File: src/rtl/jogador_automatico.sv
// Automatic player for a memory game. It listens to the game's LED
// presentation, stores the shown sequence and replays it on the buttons
// once the game hands over to the player. In modo2 it also appends one
// generated value after each replay and replays the grown sequence.
// The current FSM state is always visible on db_estado.
module jogador_automatico #(
  parameter int PRESS_CYCLES = 3,
  parameter int GAP_CYCLES   = 2503,
  parameter int MAX_JOGADAS  = 16
) (
  input  logic       clock,
  input  logic       reset,
  input  logic       habilitar,
  input  logic       modo2,
  input  logic [3:0] leds,
  input  logic       vez_jogador,
  input  logic       ganhou,
  input  logic       perdeu,
  output logic [3:0] botoes,
  output logic [4:0] tamanho,
  output logic       ocupado,
  output logic       erro_captura,
  output logic [3:0] db_estado
);

  localparam int MAX_CNT = (PRESS_CYCLES > GAP_CYCLES) ? PRESS_CYCLES : GAP_CYCLES;
  localparam int CW      = (MAX_CNT > 1) ? $clog2(MAX_CNT) : 1;
  localparam logic [CW-1:0] PRESS_LAST = CW'(PRESS_CYCLES - 1);
  localparam logic [CW-1:0] GAP_LAST   = CW'(GAP_CYCLES - 1);
  localparam logic [CW-1:0] CNT_ONE    = CW'(1);
  localparam logic [4:0]    MAX_TAM    = 5'(MAX_JOGADAS);

  typedef enum logic [3:0] {
    OCIOSO    = 4'd0,
    CAPTURA   = 4'd1,
    PREPARA   = 4'd2,
    PRESSIONA = 4'd3,
    INTERVALO = 4'd4,
    GRAVA     = 4'd5,
    ESPERA    = 4'd6,
    FIM       = 4'd7
  } estado_t;

  estado_t       state_q, state_d;
  logic [3:0]    botoes_q, botoes_d;
  logic [4:0]    tamanho_q, tamanho_d;
  logic [3:0]    rd_ptr_q, rd_ptr_d;
  logic [1:0]    g_q, g_d;
  logic          modo2_q, modo2_d;
  logic          erro_q, erro_d;
  logic          first_q, first_d;      // next LED event starts a new presentation
  logic          grava_gap_q, grava_gap_d;
  logic [CW-1:0] cnt_q, cnt_d;
  logic [3:0]    leds_prev_q;

  logic [3:0]    mem [MAX_JOGADAS];
  logic          mem_we;
  logic [3:0]    mem_addr;
  logic [3:0]    mem_wdata;

  logic          led_event;
  logic          leds_onehot;
  logic [4:0]    base_tam;
  logic [4:0]    rd_next;
  logic [3:0]    novo;

  // Next-state, datapath updates and registered button value.
  always_comb begin
    state_d     = state_q;
    botoes_d    = 4'b0000;
    tamanho_d   = tamanho_q;
    rd_ptr_d    = rd_ptr_q;
    g_d         = g_q;
    modo2_d     = modo2_q;
    erro_d      = erro_q;
    first_d     = first_q;
    grava_gap_d = 1'b0;
    cnt_d       = '0;
    mem_we      = 1'b0;
    mem_addr    = tamanho_q[3:0];
    mem_wdata   = leds;
    led_event   = (leds != 4'b0000) && (leds_prev_q == 4'b0000) && !vez_jogador;
    leds_onehot = (leds != 4'b0000) && ((leds & (leds - 4'b0001)) == 4'b0000);
    base_tam    = first_q ? 5'd0 : tamanho_q;
    rd_next     = {1'b0, rd_ptr_q} + 5'd1;
    novo        = 4'b0001 << g_q;

    if (!habilitar) begin
      state_d = OCIOSO;
    end else if ((state_q != OCIOSO) && (ganhou || perdeu)) begin
      state_d = FIM;
    end else begin
      case (state_q)
        OCIOSO: begin
          state_d   = CAPTURA;
          modo2_d   = modo2;
          tamanho_d = 5'd0;
          rd_ptr_d  = 4'd0;
          g_d       = 2'd0;
          erro_d    = 1'b0;
          first_d   = 1'b1;
        end
        CAPTURA: begin
          if (led_event) begin
            first_d = 1'b0;
            if (leds_onehot && (base_tam < MAX_TAM)) begin
              mem_we    = 1'b1;
              mem_addr  = base_tam[3:0];
              mem_wdata = leds;
              tamanho_d = base_tam + 5'd1;
            end else begin
              tamanho_d = base_tam;
              erro_d    = 1'b1;
            end
          end else if (vez_jogador) begin
            if (tamanho_q != 5'd0) begin
              state_d = PREPARA;
            end else begin
              erro_d  = 1'b1;
              state_d = ESPERA;
            end
          end
        end
        PREPARA: begin
          rd_ptr_d = 4'd0;
          if (cnt_q == GAP_LAST) state_d = PRESSIONA;
          else cnt_d = cnt_q + CNT_ONE;
        end
        PRESSIONA: begin
          if (cnt_q == PRESS_LAST) state_d = INTERVALO;
          else cnt_d = cnt_q + CNT_ONE;
        end
        INTERVALO: begin
          if (cnt_q == GAP_LAST) begin
            if (rd_next < tamanho_q) begin
              rd_ptr_d = rd_next[3:0];
              state_d  = PRESSIONA;
            end else if (modo2_q && (tamanho_q < MAX_TAM)) begin
              state_d = GRAVA;
            end else begin
              state_d = ESPERA;
            end
          end else begin
            cnt_d = cnt_q + CNT_ONE;
          end
        end
        GRAVA: begin
          // Press phase shows the generated value; the value is committed
          // when the press ends, then the trailing gap runs.
          if (!grava_gap_q) begin
            if (cnt_q == PRESS_LAST) begin
              grava_gap_d = 1'b1;
              mem_we      = 1'b1;
              mem_addr    = tamanho_q[3:0];
              mem_wdata   = novo;
              tamanho_d   = tamanho_q + 5'd1;
              g_d         = g_q + 2'd1;
            end else begin
              cnt_d = cnt_q + CNT_ONE;
            end
          end else begin
            if (cnt_q == GAP_LAST) begin
              state_d = ESPERA;
            end else begin
              grava_gap_d = 1'b1;
              cnt_d       = cnt_q + CNT_ONE;
            end
          end
        end
        ESPERA: begin
          if (!vez_jogador) begin
            state_d = CAPTURA;
            first_d = 1'b1;
          end else if (modo2_q) begin
            if (cnt_q == GAP_LAST) state_d = PREPARA;
            else cnt_d = cnt_q + CNT_ONE;
          end
        end
        FIM: begin
          state_d = FIM;
        end
        default: begin
          state_d = OCIOSO;
        end
      endcase
    end

    case (state_d)
      PRESSIONA: botoes_d = mem[rd_ptr_d];
      GRAVA:     botoes_d = grava_gap_d ? 4'b0000 : novo;
      default:   botoes_d = 4'b0000;
    endcase
  end

  // State and datapath registers; reset wins over every input.
  always_ff @(posedge clock) begin
    if (reset) begin
      state_q     <= OCIOSO;
      botoes_q    <= 4'b0000;
      tamanho_q   <= 5'd0;
      rd_ptr_q    <= 4'd0;
      g_q         <= 2'd0;
      modo2_q     <= 1'b0;
      erro_q      <= 1'b0;
      first_q     <= 1'b0;
      grava_gap_q <= 1'b0;
      cnt_q       <= '0;
      leds_prev_q <= 4'b0000;
    end else begin
      state_q     <= state_d;
      botoes_q    <= botoes_d;
      tamanho_q   <= tamanho_d;
      rd_ptr_q    <= rd_ptr_d;
      g_q         <= g_d;
      modo2_q     <= modo2_d;
      erro_q      <= erro_d;
      first_q     <= first_d;
      grava_gap_q <= grava_gap_d;
      cnt_q       <= cnt_d;
      leds_prev_q <= leds;
    end
  end

  // Sequence memory; contents are not cleared by reset.
  always_ff @(posedge clock) begin
    if (mem_we && !reset) begin
      mem[mem_addr] <= mem_wdata;
    end
  end

  assign botoes       = botoes_q;
  assign tamanho      = tamanho_q;
  assign erro_captura = erro_q;
  assign db_estado    = state_q;
  assign ocupado      = (state_q != OCIOSO) && (state_q != FIM);

endmodule

File: config.mk
export PLATFORM = asap7
export DESIGN_NAME = jogador_automatico
export DESIGN_NICKNAME = d
export VERILOG_FILES = /design/src/rtl/jogador_automatico.sv
export SDC_FILE = /design/constraint.sdc
export NUM_CORES = 1
export LEC_CHECK = 0
export BUFFER_PORTS_ARGS = -buffer_cell BUFx2_ASAP7_75t_R
export CAP_MARGIN = 20
export CORE_ASPECT_RATIO = 1.75
export CORE_UTILIZATION = 45
export CORNER = TC
export CTS_BUF_LIST = BUFx2_ASAP7_75t_R BUFx4_ASAP7_75t_R BUFx8_ASAP7_75t_R
export DETAILED_ROUTE_END_ITERATION = 8
export PLACE_DENSITY_LB_ADDON = 0.05
export SLEW_MARGIN = 20
export SYNTH_ARGS = -nofsm -noshare
export SYNTH_HDL_FRONTEND = slang
export SYNTH_SLANG_ARGS = --single-unit
File: constraint.sdc
# times in ps, capacitances in fF
create_clock -name clock -period 560 [get_ports clock]
set_input_delay 28 -clock clock [delete_from_list [all_inputs] [get_ports clock]]
set_output_delay 28 -clock clock [all_outputs]
set_load 2 [all_outputs]
Word level (Yosys, flattened, before mapping):

Memory sizes are Yosys's and may differ from the RTL's.
Index checks and enable logic that the tools add are counted.

* $add $sub $neg: 6
* magnitude comparators: 3
* equality and inequality tests: 19
* shift operators: 1
* muxes and demuxes: 70
* bitwise operators: 3
* reduce and logical (&&, ||, !) cells: 29

Operators with widths (count)
* two-way mux 4 bit: 27
* two-way mux 12 bit: 5
* one-hot mux 12 bit (4 select lines): 1
* one-hot mux 4 bit (8 select lines): 1
* two-way mux 5 bit: 5
* equality test 4 x 3 -> 1 bit (second input constant): 5
* two-way mux 1 bit: 19
* one-hot mux 4 bit (2 select lines): 2
* one-hot mux 5 bit (3 select lines): 1
* adder 12 x 1 -> 12 bit (second input constant): 1
* equality test 12 bit (second input constant): 1
* equality test 12 x 2 -> 1 bit (second input constant): 1
* equality test 4 x 2 -> 1 bit (second input constant): 3
* logical NOT 4 bit: 3
* AND reduction 6 bit: 2
* adder 5 x 1 -> 5 bit (second input constant): 2
* less-than comparator 5 bit (second input constant): 2
* AND reduction 5 bit: 2
* != test 3 bit (second input constant): 3
* logical AND 1 bit: 8
* != test 2 bit (second input constant): 4
* nonzero test 4 bit: 2
* two-way mux 2 bit: 3
* two-way mux 3 bit: 2
* 20 further kinds: 26

* register bits: 39
* memory bits (writable): 64
* output and inout bits: 15
* logic and storage cells: 143
* memories: 1

Memories
* mem: depth 16, width 4, read ports 1, clocked after Yosys merged registers in 0, write ports 1, line 56 `logic [3:0] mem [MAX_JOGADAS];`

Longest topological paths before layout:

Gate-level depths: netlist (run 1).

* depth in word-level cells: 13
* gate-level depth with buffers: 14
* depth with buffers taken out: 10

Least setup slack after synthesis (run 1):

OpenSTA, ideal clock, no wires.

* path kind: flip-flop to flip-flop
* start point: reg cnt_q[10]
* end point: mem mem[10][3]
* library setup time: 18.6 ps
* data arrival time: 396.5 ps
* required time: 541.4 ps
* setup slack: 144.9 ps
* stages on the path, launching flop included: 11
* path buffers: 1
* clock period less this slack: 415.1 ps
* cells stage by stage: DFFHQNx1 AND4x1 AND4x2 AND3x1 AND3x1 OAI21x1 OR4x1 OR4x1 BUFx2 NAND2x1 OA21x2

* cells in the longest elaborated chain, start to end: 9
* elaborated cells between the ends (all ways): 14
* those cells by class: eq/ne: 1; mux: 12; reduce/logical: 1

Ends and longest elaborated chain
* start, declared: line 53 `logic [CW-1:0] cnt_q, cnt_d;`
* start signal, assigned: line 219 `cnt_q <= cnt_d;`
* equality test 12 x 2 -> 1 bit *: line 151 `if (cnt_q == PRESS_LAST) begin`
* two-way mux 1 bit: line 151
* two-way mux 1 bit: line 150 `if (!grava_gap_q) begin`
* one-hot mux 1 bit (2 select lines): line 93 `case (state_q)`
* two-way mux 1 bit: line 90 `end else if ((state_q != OCIOSO) && (ganhou || perdeu)) begin`
* two-way mux 1 bit: line 88 `if (!habilitar) begin`
* logical AND 1 bit: line 226 `if (mem_we && !reset) begin`
* two-way mux 1 bit: line 226
* two-way mux 1 bit (implied by the code): line 227 `mem[mem_addr] <= mem_wdata;`
* end, declared: line 56

Mark *: on every way between the ends. The rest lies on a longest branch, timed or not.

Worst setup path in the final report (run 1):

* start point: reg tamanho_q[2] (netlist: tamanho[2])
* end point: reg botoes_q[0] (netlist: botoes[0])

* cells in the longest elaborated chain, start to end: 10
* elaborated cells between the ends (all ways): 22
* those cells by class: order compare: 2; eq/ne: 2; mux: 15; reduce/logical: 2; memory: 1

Ends and longest elaborated chain
* start, declared: line 46 `logic [4:0] tamanho_q, tamanho_d;`
* start signal, assigned: line 212 `tamanho_q <= tamanho_d;`
* parallel branches: the longest is 9 deep, another holds less-than comparator 5 bit
* one-hot mux 4 bit (2 select lines) *: line 188 `case (state_d)`
* end signal, assigned: line 211 `botoes_q <= botoes_d;`
* end, declared: line 45 `logic [3:0] botoes_q, botoes_d;`

Mark *: on every way between the ends.
A chain may end at the register's enable or synchronous reset.

==> metrics.csv, run 1 <==
metric,value,unit
Worst setup SP type,register,
initial DRC count,153,
share of cells above drive strength 1,0.326,
Root Buffer,BUFx4,
htree depth,3,
Die Ht,20.3,um
Setup TNS Final,0,ps
Final #Nets,712,
Port Buffers,24,
DRT M2 WL,650,um
FF+latch area,29.7,sq um
actual slew at the worst max-slew pin,155,ps
core area,188,sq um
drt drc,0,
largest net degree at the start of global routing,64,
routed vias/inst,7.32,
GPL Wtd Cong,0.562,
Cells after Synth,696,
worst vdd ir,2280,uV
die width,12.4,um
first-pass GRT wire length,2.97,mm
CP required,627,ps
Reg2Reg Setup Slack,61,ps
final wirelength,1.91,mm
R2R Path Start,tamanho[2],
DIE AREA,252,sq um
Critical Path Sink Type,register,
slew margin rel.,0.517,
unrepaired setup endpoints after global routing,false,
drt pass-1 iters,4,
max_cap viols,0,
post-CTS resize count,0,
Synth area leaders,"DFFHQNx1 35%, OA21x2 10%, NAND2x1 9.5%",
clk buf depth,2,
CP Class,reg -> reg,
# setup viols final,0,
most frequent cells in the layout,"102 x DFFHQNx1, 93 x NAND2x1, 85 x OA21x2",
count of inserted antenna diode cells,0,
Synth Register Bits,102,
RR Endpoint,botoes[0],
GRT overflow,0,
"Hold Vio Cnt, Final",0,
routed length per instance,2.27,um
final period utilization,0.892,
CTS tree,built,
Final ANT Viol Nets,0,
io pins,26,
hold_buf cts,10,
"Reg clk slew, reported paths",30,ps
fill cell count,1009,
FP Rows,67,
area of the multi-input gates,48.3,sq um
outcome,"complete, no violations",
hpwl dp,1.44,mm
PD cells,4240,mW/mm^2
CP max FO,63,
synthesized area per cell,0.123,sq um
"commonest non-fill, non-tap cell in the layout",DFFHQNx1,
M4 wire len,93,um
cell area after layout,89.9,sq um
HP Class,in -> reg,
post-synth top area cell,DFFHQNx1,
Post-CTS Setup Bufs,0,
Syn Std Cell Area,85.9,sq um
hold path cells,3,
clk_skew,5.24,ps
vias in the first global route,5670,
M3 routed WL,1.11,mm
"Seq/Total Area, Yosys",0.346,
synth warn,1,
reg2reg path depth,11,
Slew Limit Fails,0,
Hold Path End,db_estado[2],
gr usage total,0.0945,
Netlist cell types,43,
worst skew pair latency,69,ps
top-area cell type share of the netlist area,0.346,
HP Start,habilitar,
syn_nets,707,
CTS Sinks,102,
Final Power,0.381,mW
DR vias,6147,
fmax,2000,MHz
Period minus WS final,499,ps
Area Overhead vs Synth,4.60,%
crit path DAT,566,ps
cts bufs inserted,9,
Pleak,87.6,nW
placed inst area,87.5,sq um
Initial Util,0.458,
[layer usage]
layer / vias to the layer above / share of wire / global-route usage
M1: 2421 / - / -
M2: 3429 / 0.34 / 0.180
M3: 259 / 0.58 / 0.223
M4: 38 / 0.049 / 0.0182
M5: 0 / 0.031 / 0.0308
M6: 0 / 0 / 0
M7: - / 0 / 0
[per-stage QoR]
stage	std cells	hold WS (ps)	util	worst slack (ps)
2_1_floorplan	696	34.0	-	145
3_3_place_gp	812	59.7	0.466	81.2
3_5_place_dp	812	59.9	0.466	72.1
4_1_cts	838	0.101	0.478	71.2
5_1_grt	840	1.09	0.479	52.0
6_report	840	5.60	0.479	60.5
[state kept, by name, indices dropped and copies added (netlist names)]
register and cells:
mem 64, cnt_q 12, tamanho 5, botoes 4
leds_prev_q 4, rd_ptr_q 4, db_estado 3, g_q 2
erro_captura 1, first_q 1, grava_gap_q 1, modo2_q 1
[report_power, final]
group          leakage [nW]  internal [mW]  switching (mW)  total, mW
clock                  1.77         0.0392          0.0742      0.113
combinational          63.9         0.0212          0.0268     0.0481
sequential             21.9          0.218         0.00196      0.220
[worst max-delay path, stage by stage (launching register included)]
cell,delay [ps]
DFFHQNx1,100
INVx8,16
OR4x1,40
AO21x1,21
AO221x1,58
AO21x2,46
AOI21x1,16
BUFx6f,45
OAI21x1,19
AO33x2,50
OA21x2,26
OR3x1,29
[kinds of logic after synthesis]
logic type	Yosys count	share of synthesized area
other	1	0.000509
buffers and inverters	113	0.0915
and+or+nand+nor	269	0.283
DFF	102	0.346
adders and majority gates	2	0.00305
AOI/OAI and AO/OA	203	0.264
xor gates and xnor gates	6	0.0114
[cells in the mapped netlist]
cell and count:
AOI21x1 6, AND2x2 25, OR5x1 3, AO21x1 27, BUFx12f 3, XNOR2x1 1
OA21x2 85, AO22x1 1, BUFx6f 7, XNOR2x2 1, BUFx2 34, AO221x1 4
NOR3x1 2, INVx8 1, AOI22x1 1, AO32x1 1, AO211x2 1, AND4x1 16
OA211x2 12, BUFx5 1, AO31x2 1, OR2x2 15, AO33x2 15, INVx1 59
BUFx4f 3, OR4x1 9, NAND2x1 93, INVx2 2, BUFx3 3, DFFHQNx1 102
OA22x2 2, AO21x2 1, TIELOx1 1, NAND3x1 2, OR3x1 55, OA31x2 1
OAI22x1 3, AND3x1 34, AND4x2 1, MAJx2 2, OAI21x1 42, NOR2x1 14
XOR2x2 4
[layout make-up]
cell class,instances,area share
Multi-Input combinational cell,480,0.537
Sequential cell,102,0.331
Tap cell,134,0.0435
Timing Repair Buffer,45,0.0393
Inverter,62,0.0316
Clock buffer,10,0.0122
Clock inverter,6,0.00487
Tie cell,1,0.000487
[worst max path at each step]
stage	to	from	slack [ps]
after floorplan	mem[10][3]	cnt_q[10]	145
after global placement	botoes[3]	tamanho[2]	81
after detailed placement	botoes[3]	tamanho[2]	72
after CTS	botoes[0]	rd_ptr_q[2]	71
after global routing	botoes[0]	tamanho[2]	52
final	botoes[0]	tamanho[2]	61
(Power assumes the default switching activity.)
==> run 2, diff against run 1 <==
--- a/config.mk
+++ b/config.mk
@@ -5,13 +5,13 @@
 export SDC_FILE = /design/constraint.sdc
 export NUM_CORES = 1
 export LEC_CHECK = 0
-export BUFFER_PORTS_ARGS = -buffer_cell BUFx2_ASAP7_75t_R
 export CAP_MARGIN = 20
 export CORE_ASPECT_RATIO = 1.75
 export CORE_UTILIZATION = 45
 export CORNER = TC
 export CTS_BUF_LIST = BUFx2_ASAP7_75t_R BUFx4_ASAP7_75t_R BUFx8_ASAP7_75t_R
 export DETAILED_ROUTE_END_ITERATION = 8
+export DONT_BUFFER_PORTS = 1
 export PLACE_DENSITY_LB_ADDON = 0.05
 export SLEW_MARGIN = 20
 export SYNTH_ARGS = -nofsm -noshare
==> constraint.sdc (replaced) <==
# times in ps, capacitances in fF
create_clock -name clock -period 553 [get_ports clock]
set_input_delay 27.65 -clock clock [delete_from_list [all_inputs] [get_ports clock]]
set_output_delay 27.65 -clock clock [all_outputs]
set_load 2 [all_outputs]
==> metrics.csv, run 2 (synthesis results as in run 1) <==
metric,value,unit,change
outcome,"complete, no violations",,
unrepaired setup endpoints after global routing,false,,
hold path cells,4,,+1
Clk pwr share,0.312,,+0.015
CTS tree,built,,
Slew Limit Fails,0,,unchanged
worst skew pair latency,70,ps,about the same
initial DRC count,95,,-38%
cell internal pwr,0.282,mW,+1.3%
routed length per instance,2.32,um,+2.1%
Critical Path Sink Type,register,,
die width,12.4,um,unchanged
smallest hold slack,6.76,ps,+1.16 ps
post-route non-filler standard cell count,825,,-1.8%
peak per-stage delay on the critical path,100,ps,about the same
Placed Instances,787,,-3.1%
Die Ht,20.3,um,unchanged
crit path DAT,558,ps,-8 ps
Period minus WS final,491,ps,-8.61 ps
Pleak,86.4,nW,-1.4%
fill cell count,1003,,-0.59%
routed vias/inst,7.26,,-0.82%
# setup viols final,0,,unchanged
Worst path top cell family by delay,simple AND/OR/NAND/NOR gates,,
Final ANT Viol Nets,0,,unchanged
final wirelength,1.92,mm,+0.26%
drt pass-1 iters,4,,unchanged
Crit-path slowest cell,DFFHQNx1,,
Worst setup SP type,register,,
Final #Nets,697,,-2.1%
Post-CTS Setup Bufs,0,,unchanged
gr usage total,0.0952,,+0.000683
worst path bufs/invs,1,,-1
M3 routed WL,1.14,mm,+3.3%
CP Class,reg -> reg,,
CP cell instances,AND3x1 -> OR2x2 -> AND2x2 -> AND4x1 -> AND4x1 -> BUFx6f -> OAI21x1 -> AO33x2 -> OA21x2 -> OR3x1,,
largest register by flop count,mem,,
Worst path depth,10,,-1
final period utilization,0.888,,-0.00427
CP max FO,63,,unchanged
Area Overhead vs Synth,3.51,%,
clk buf depth,2,,unchanged
area of the multi-input gates,48.3,sq um,unchanged
GRT overflow,0,,unchanged
Flop pwr share,0.574,,-0.002
total net switching power,0.108,mW,+4.7%
io pins,26,,unchanged
actual slew at the worst max-slew pin,149,ps,-5.26 ps
share of cells above drive strength 1,0.311,,-0.0146
"commonest non-fill, non-tap cell in the layout",DFFHQNx1,,
FF+latch area,29.7,sq um,unchanged
htree depth,3,,unchanged
hpwl dp,1.42,mm,-1.1%
largest net degree at the start of global routing,64,,unchanged
reg2reg path depth,10,,-1
pre-CTS setup slack,69.1,ps,-3.04 ps
Final Power,0.390,mW,+2.2%
"most used cell, CP",AND4x1,,
Comb pwr share,0.114,,-0.012
FP Rows,67,,unchanged
"Hold Vio Cnt, Final",0,,unchanged
PD cells,4380,mW/mm^2,+3.3%
DR vias,5988,,-2.6%
final worst slack,62.1,ps,+1.61 ps
Root Buffer,BUFx4,,
Port Buffers,0,,-100%
Setup TNS Final,0,ps,unchanged
DIE AREA,252,sq um,unchanged
HP Class,in -> reg,,
count of inserted antenna diode cells,0,,unchanged
max reg flops,64,,unchanged
M4 wire len,102,um,+9.7%
Initial Util,0.458,,unchanged
drt drc,0,,unchanged
first-pass GRT wire length,2.96,mm,-0.44%
slew margin rel.,0.533,,+0.0164
cts bufs inserted,9,,unchanged
post-CTS resize count,0,,unchanged
worst vdd ir,2850,uV,+25%
max_cap viols,0,,unchanged
core area,188,sq um,unchanged
"Reg clk slew, reported paths",31,ps,about the same
CTS Sinks,102,,unchanged
CP required,620,ps,-7 ps
Switching Share,0.277,,+0.00657
clk_skew,6.13,ps,+0.890 ps
most frequent cells in the layout,"102 x DFFHQNx1, 93 x NAND2x1, 85 x OA21x2",,
GPL Wtd Cong,0.569,,+1.2%
DRT M2 WL,626,um,-3.7%
vias in the first global route,5691,,+0.37%
fmax,2040,MHz,+1.8%
run 2: path summary, 6_finish.rpt:
kind | slack (ps) | endpoint | from
setup reg to reg | 62 | botoes[0] | db_estado[2]
hold / removal | 7 | leds_prev_q[0] | leds[0]
hold reg to reg | 65 | mem[12][2] | mem[12][2]
setup / recovery | 62 | botoes[0] | db_estado[2]
run 2: power by group through the flow:
stage / Clock, mW / Sequential [mW] / Combinational, mW
finish: 0.121 / 0.224 / 0.0444
CTS: 0.123 / 0.224 / 0.0441
global route: 0.131 / 0.224 / 0.0465
detailed placement: 0 / 0.233 / 0.0409
floorplan: 0 / 0.232 / 0.0375
global placement: 0 / 0.233 / 0.0406
run 2: cell type report:
type	instances	share of cell area
clock buffer	10	0.0123
clock inverter	6	0.00623
inverter	62	0.0320
multi-input combinational	480	0.543
sequential	102	0.334
tap	134	0.0439
tie	1	0.000492
timing repair buffer	30	0.0279
run 2: per-layer routing:
metal | part of all wire | GRT usage
M2 | 0.33 | 0.172
M3 | 0.60 | 0.233
M4 | 0.053 | 0.0228
M5 | 0.023 | 0.0247
M6 | 0 | 0
M7 | 0 | 0
run 2: worst reg2reg max path: cells and delay by family (launching register included):
kind | cells | stage delay (ps)
AO/OA/AOI/OAI | 3 | 112
flip-flops | 1 | 100
buffers and inverters | 1 | 45
AND/OR/NAND/NOR | 6 | 232
run 2: per-stage QoR:
| stage | util | instance area, sq um |
|---|---|---|
| floorplan | - | 85.9 |
| global placement | 0.457 | 85.7 |
| detailed placement | 0.457 | 85.7 |
| CTS | 0.474 | 88.9 |
| global route | 0.474 | 88.9 |
| finish | 0.474 | 88.9 |
run 2: what timing repair did:
item	in CTS	in global routing
hold buffers	21	1
hold endpoints to repair	16	1
setup endpoints to repair	0	0
==> run 3, diff against run 2 <==
--- a/config.mk
+++ b/config.mk
@@ -6,7 +6,7 @@
 export NUM_CORES = 1
 export LEC_CHECK = 0
 export CAP_MARGIN = 20
-export CORE_ASPECT_RATIO = 1.75
+export CORE_ASPECT_RATIO = 0.8
 export CORE_UTILIZATION = 45
 export CORNER = TC
 export CTS_BUF_LIST = BUFx2_ASAP7_75t_R BUFx4_ASAP7_75t_R BUFx8_ASAP7_75t_R
==> metrics.csv, run 3 (synthesis results as in run 1) <==
metric,value,unit,change
final period utilization,0.929,,+0.0413
Worst setup SP type,register,,
Final #Nets,697,,unchanged
Final ANT Viol Nets,0,,unchanged
placed inst area,84.2,sq um,-1.7%
routed vias/inst,7.96,,+9.7%
clk_skew,5.51,ps,-0.620 ps
htree depth,3,,unchanged
"Reg clk slew, reported paths",31,ps,about the same
vias in the first global route,5429,,-4.6%
outcome,"complete, no violations",,
GRT overflow,0,,unchanged
Slew Limit Fails,0,,unchanged
routed length per instance,2.35,um,+1.1%
CP Class,reg -> reg,,
fill cell count,957,,-4.6%
Flop pwr share,0.579,,+0.005
# setup viols final,0,,unchanged
HP Class,in -> reg,,
count of inserted antenna diode cells,0,,unchanged
PD cells,4420,mW/mm^2,+0.79%
final core occ,0.468,,-0.00597
Die Ht,14.4,um,-29%
final wirelength,1.83,mm,-4.3%
Setup TNS Final,0,ps,unchanged
crit path DAT,579,ps,+22 ps
cts bufs inserted,9,,unchanged
most frequent cells in the layout,"102 x DFFHQNx1, 93 x NAND2x1, 85 x OA21x2",,
GPL Wtd Cong,0.577,,+1.4%
drt drc,0,,unchanged
Final Power,0.387,mW,-0.78%
Period minus WS final,514,ps,+22.8 ps
Port Buffers,0,,unchanged
Crit-path slowest cell,DFFHQNx1,,
largest register by flop count,mem,,
pre-CTS setup slack,60.5,ps,-8.61 ps
share of cells above drive strength 1,0.311,,unchanged
DIE AREA,251,sq um,-0.72%
FF+latch area,29.7,sq um,unchanged
hpwl dp,1.31,mm,-7.9%
Post-CTS Setup Bufs,0,,unchanged
CP cell instances,INVx8 -> OR4x1 -> AO21x1 -> AO221x1 -> AO21x2 -> AOI21x1 -> BUFx6f -> OAI21x1 -> AO33x2 -> OA21x2 -> OR3x1,,
FP Rows,45,,-33%
gr usage total,0.0887,,-0.00654
CTS tree,built,,
max reg flops,64,,unchanged
Critical Path Sink Type,register,,
Initial Util,0.459,,+0.00139
CP required,619,ps,about the same
fmax,1950,MHz,-4.4%
Area Overhead vs Synth,1.90,%,
actual slew at the worst max-slew pin,150,ps,+0.863 ps
unrepaired setup endpoints after global routing,false,,
Switching Share,0.267,,-0.00979
"Hold Vio Cnt, Final",0,,unchanged
DR vias,6220,,+3.9%
slew margin rel.,0.531,,-0.00270
worst vdd ir,1830,uV,-36%
total net switching power,0.103,mW,-4.3%
max_cap viols,0,,unchanged
Pleak,86.1,nW,-0.34%
CP max FO,62,,-1.6%
drt pass-1 iters,4,,unchanged
CTS Sinks,102,,unchanged
peak per-stage delay on the critical path,100,ps,about the same
worst skew pair latency,68,ps,about the same
largest net degree at the start of global routing,64,,unchanged
Root Buffer,BUFx4,,
clk buf depth,2,,unchanged
Clk pwr share,0.307,,-0.005
initial DRC count,209,,+120%
cell internal pwr,0.283,mW,+0.56%
area of the multi-input gates,48.3,sq um,unchanged
final worst slack,39.3,ps,-22.8 ps
io pins,26,,unchanged
"commonest non-fill, non-tap cell in the layout",DFFHQNx1,,
die width,17.4,um,+40%
first-pass GRT wire length,2.84,mm,-3.9%
Comb pwr share,0.114,,about the same
cell area after layout,87.5,sq um,-1.6%
core area,187,sq um,-0.30%
[run 3: cell count changes in the layout (fill, tap and decap cells not counted), sizes merged]
cell,delta
BUF,+2
INV,-2
[run 3: layer usage]
| layer | vias to the layer above | track usage | routed length (um) |
|---|---|---|---|
| M1 | 2390 | - | - |
| M2 | 3450 | 0.240 | 845 |
| M5 | 0 | 0.0184 | 31 |
| M4 | 32 | 0.0281 | 163 |
| M7 | - | 0 | 0 |
| M6 | 0 | 0 | 0 |
| M3 | 348 | 0.150 | 792 |
[run 3: power groups by stage]
stage	Clock [mW]	Combinational (mW)	Sequential, mW
after CTS	0.121	0.0438	0.224
after global placement	0	0.0403	0.233
final	0.119	0.0442	0.224
after detailed placement	0	0.0405	0.233
after floorplan	0	0.0375	0.232
after global routing	0.126	0.0460	0.224
[run 3: metrics by stage]
step	instances	hold WS, ps
global placement	742	26.7
detailed placement	742	27.2
floorplan	696	33.7
finish	781	3.90
CTS	781	1.70
global route	781	0.100
[run 3: path summary, 6_finish.rpt]
path                            startpoint        end  slack, ps  cells past startpoint
worst min register to register   mem[4][3]  mem[4][3]         65                      2
worst max register to register  tamanho[2]  botoes[0]         39                     11
worst min-delay path                 modo2    modo2_q          4                      3
worst max-delay path            tamanho[2]  botoes[0]         39                     11
[run 3: repair_timing]
| action | 4_1_cts | 5_1_grt |
|---|---|---|
| setup endpoints to repair | 0 | 0 |
| hold buffers | 23 | 0 |
| hold endpoints to repair | 15 | 0 |
| resized for setup | 0 | 0 |
[run 3: final cells by class]
type / instances / share of cell area
clock buffers: 12 / 0.0142
clock inverters: 4 / 0.00433
inverters: 62 / 0.0325
multi-input cells: 480 / 0.551
flip-flops and latches: 102 / 0.340
well taps: 90 / 0.0300
tie cells: 1 / 0.000500
repair buffers: 30 / 0.0275
[run 3: critical path: cells and delay by family (launching register included)]
family	cells	cell delay (ps)
DFF	1	100
and+or+nand+nor	2	68
AOI/OAI and AO/OA	7	241
buffers and inverters	2	63
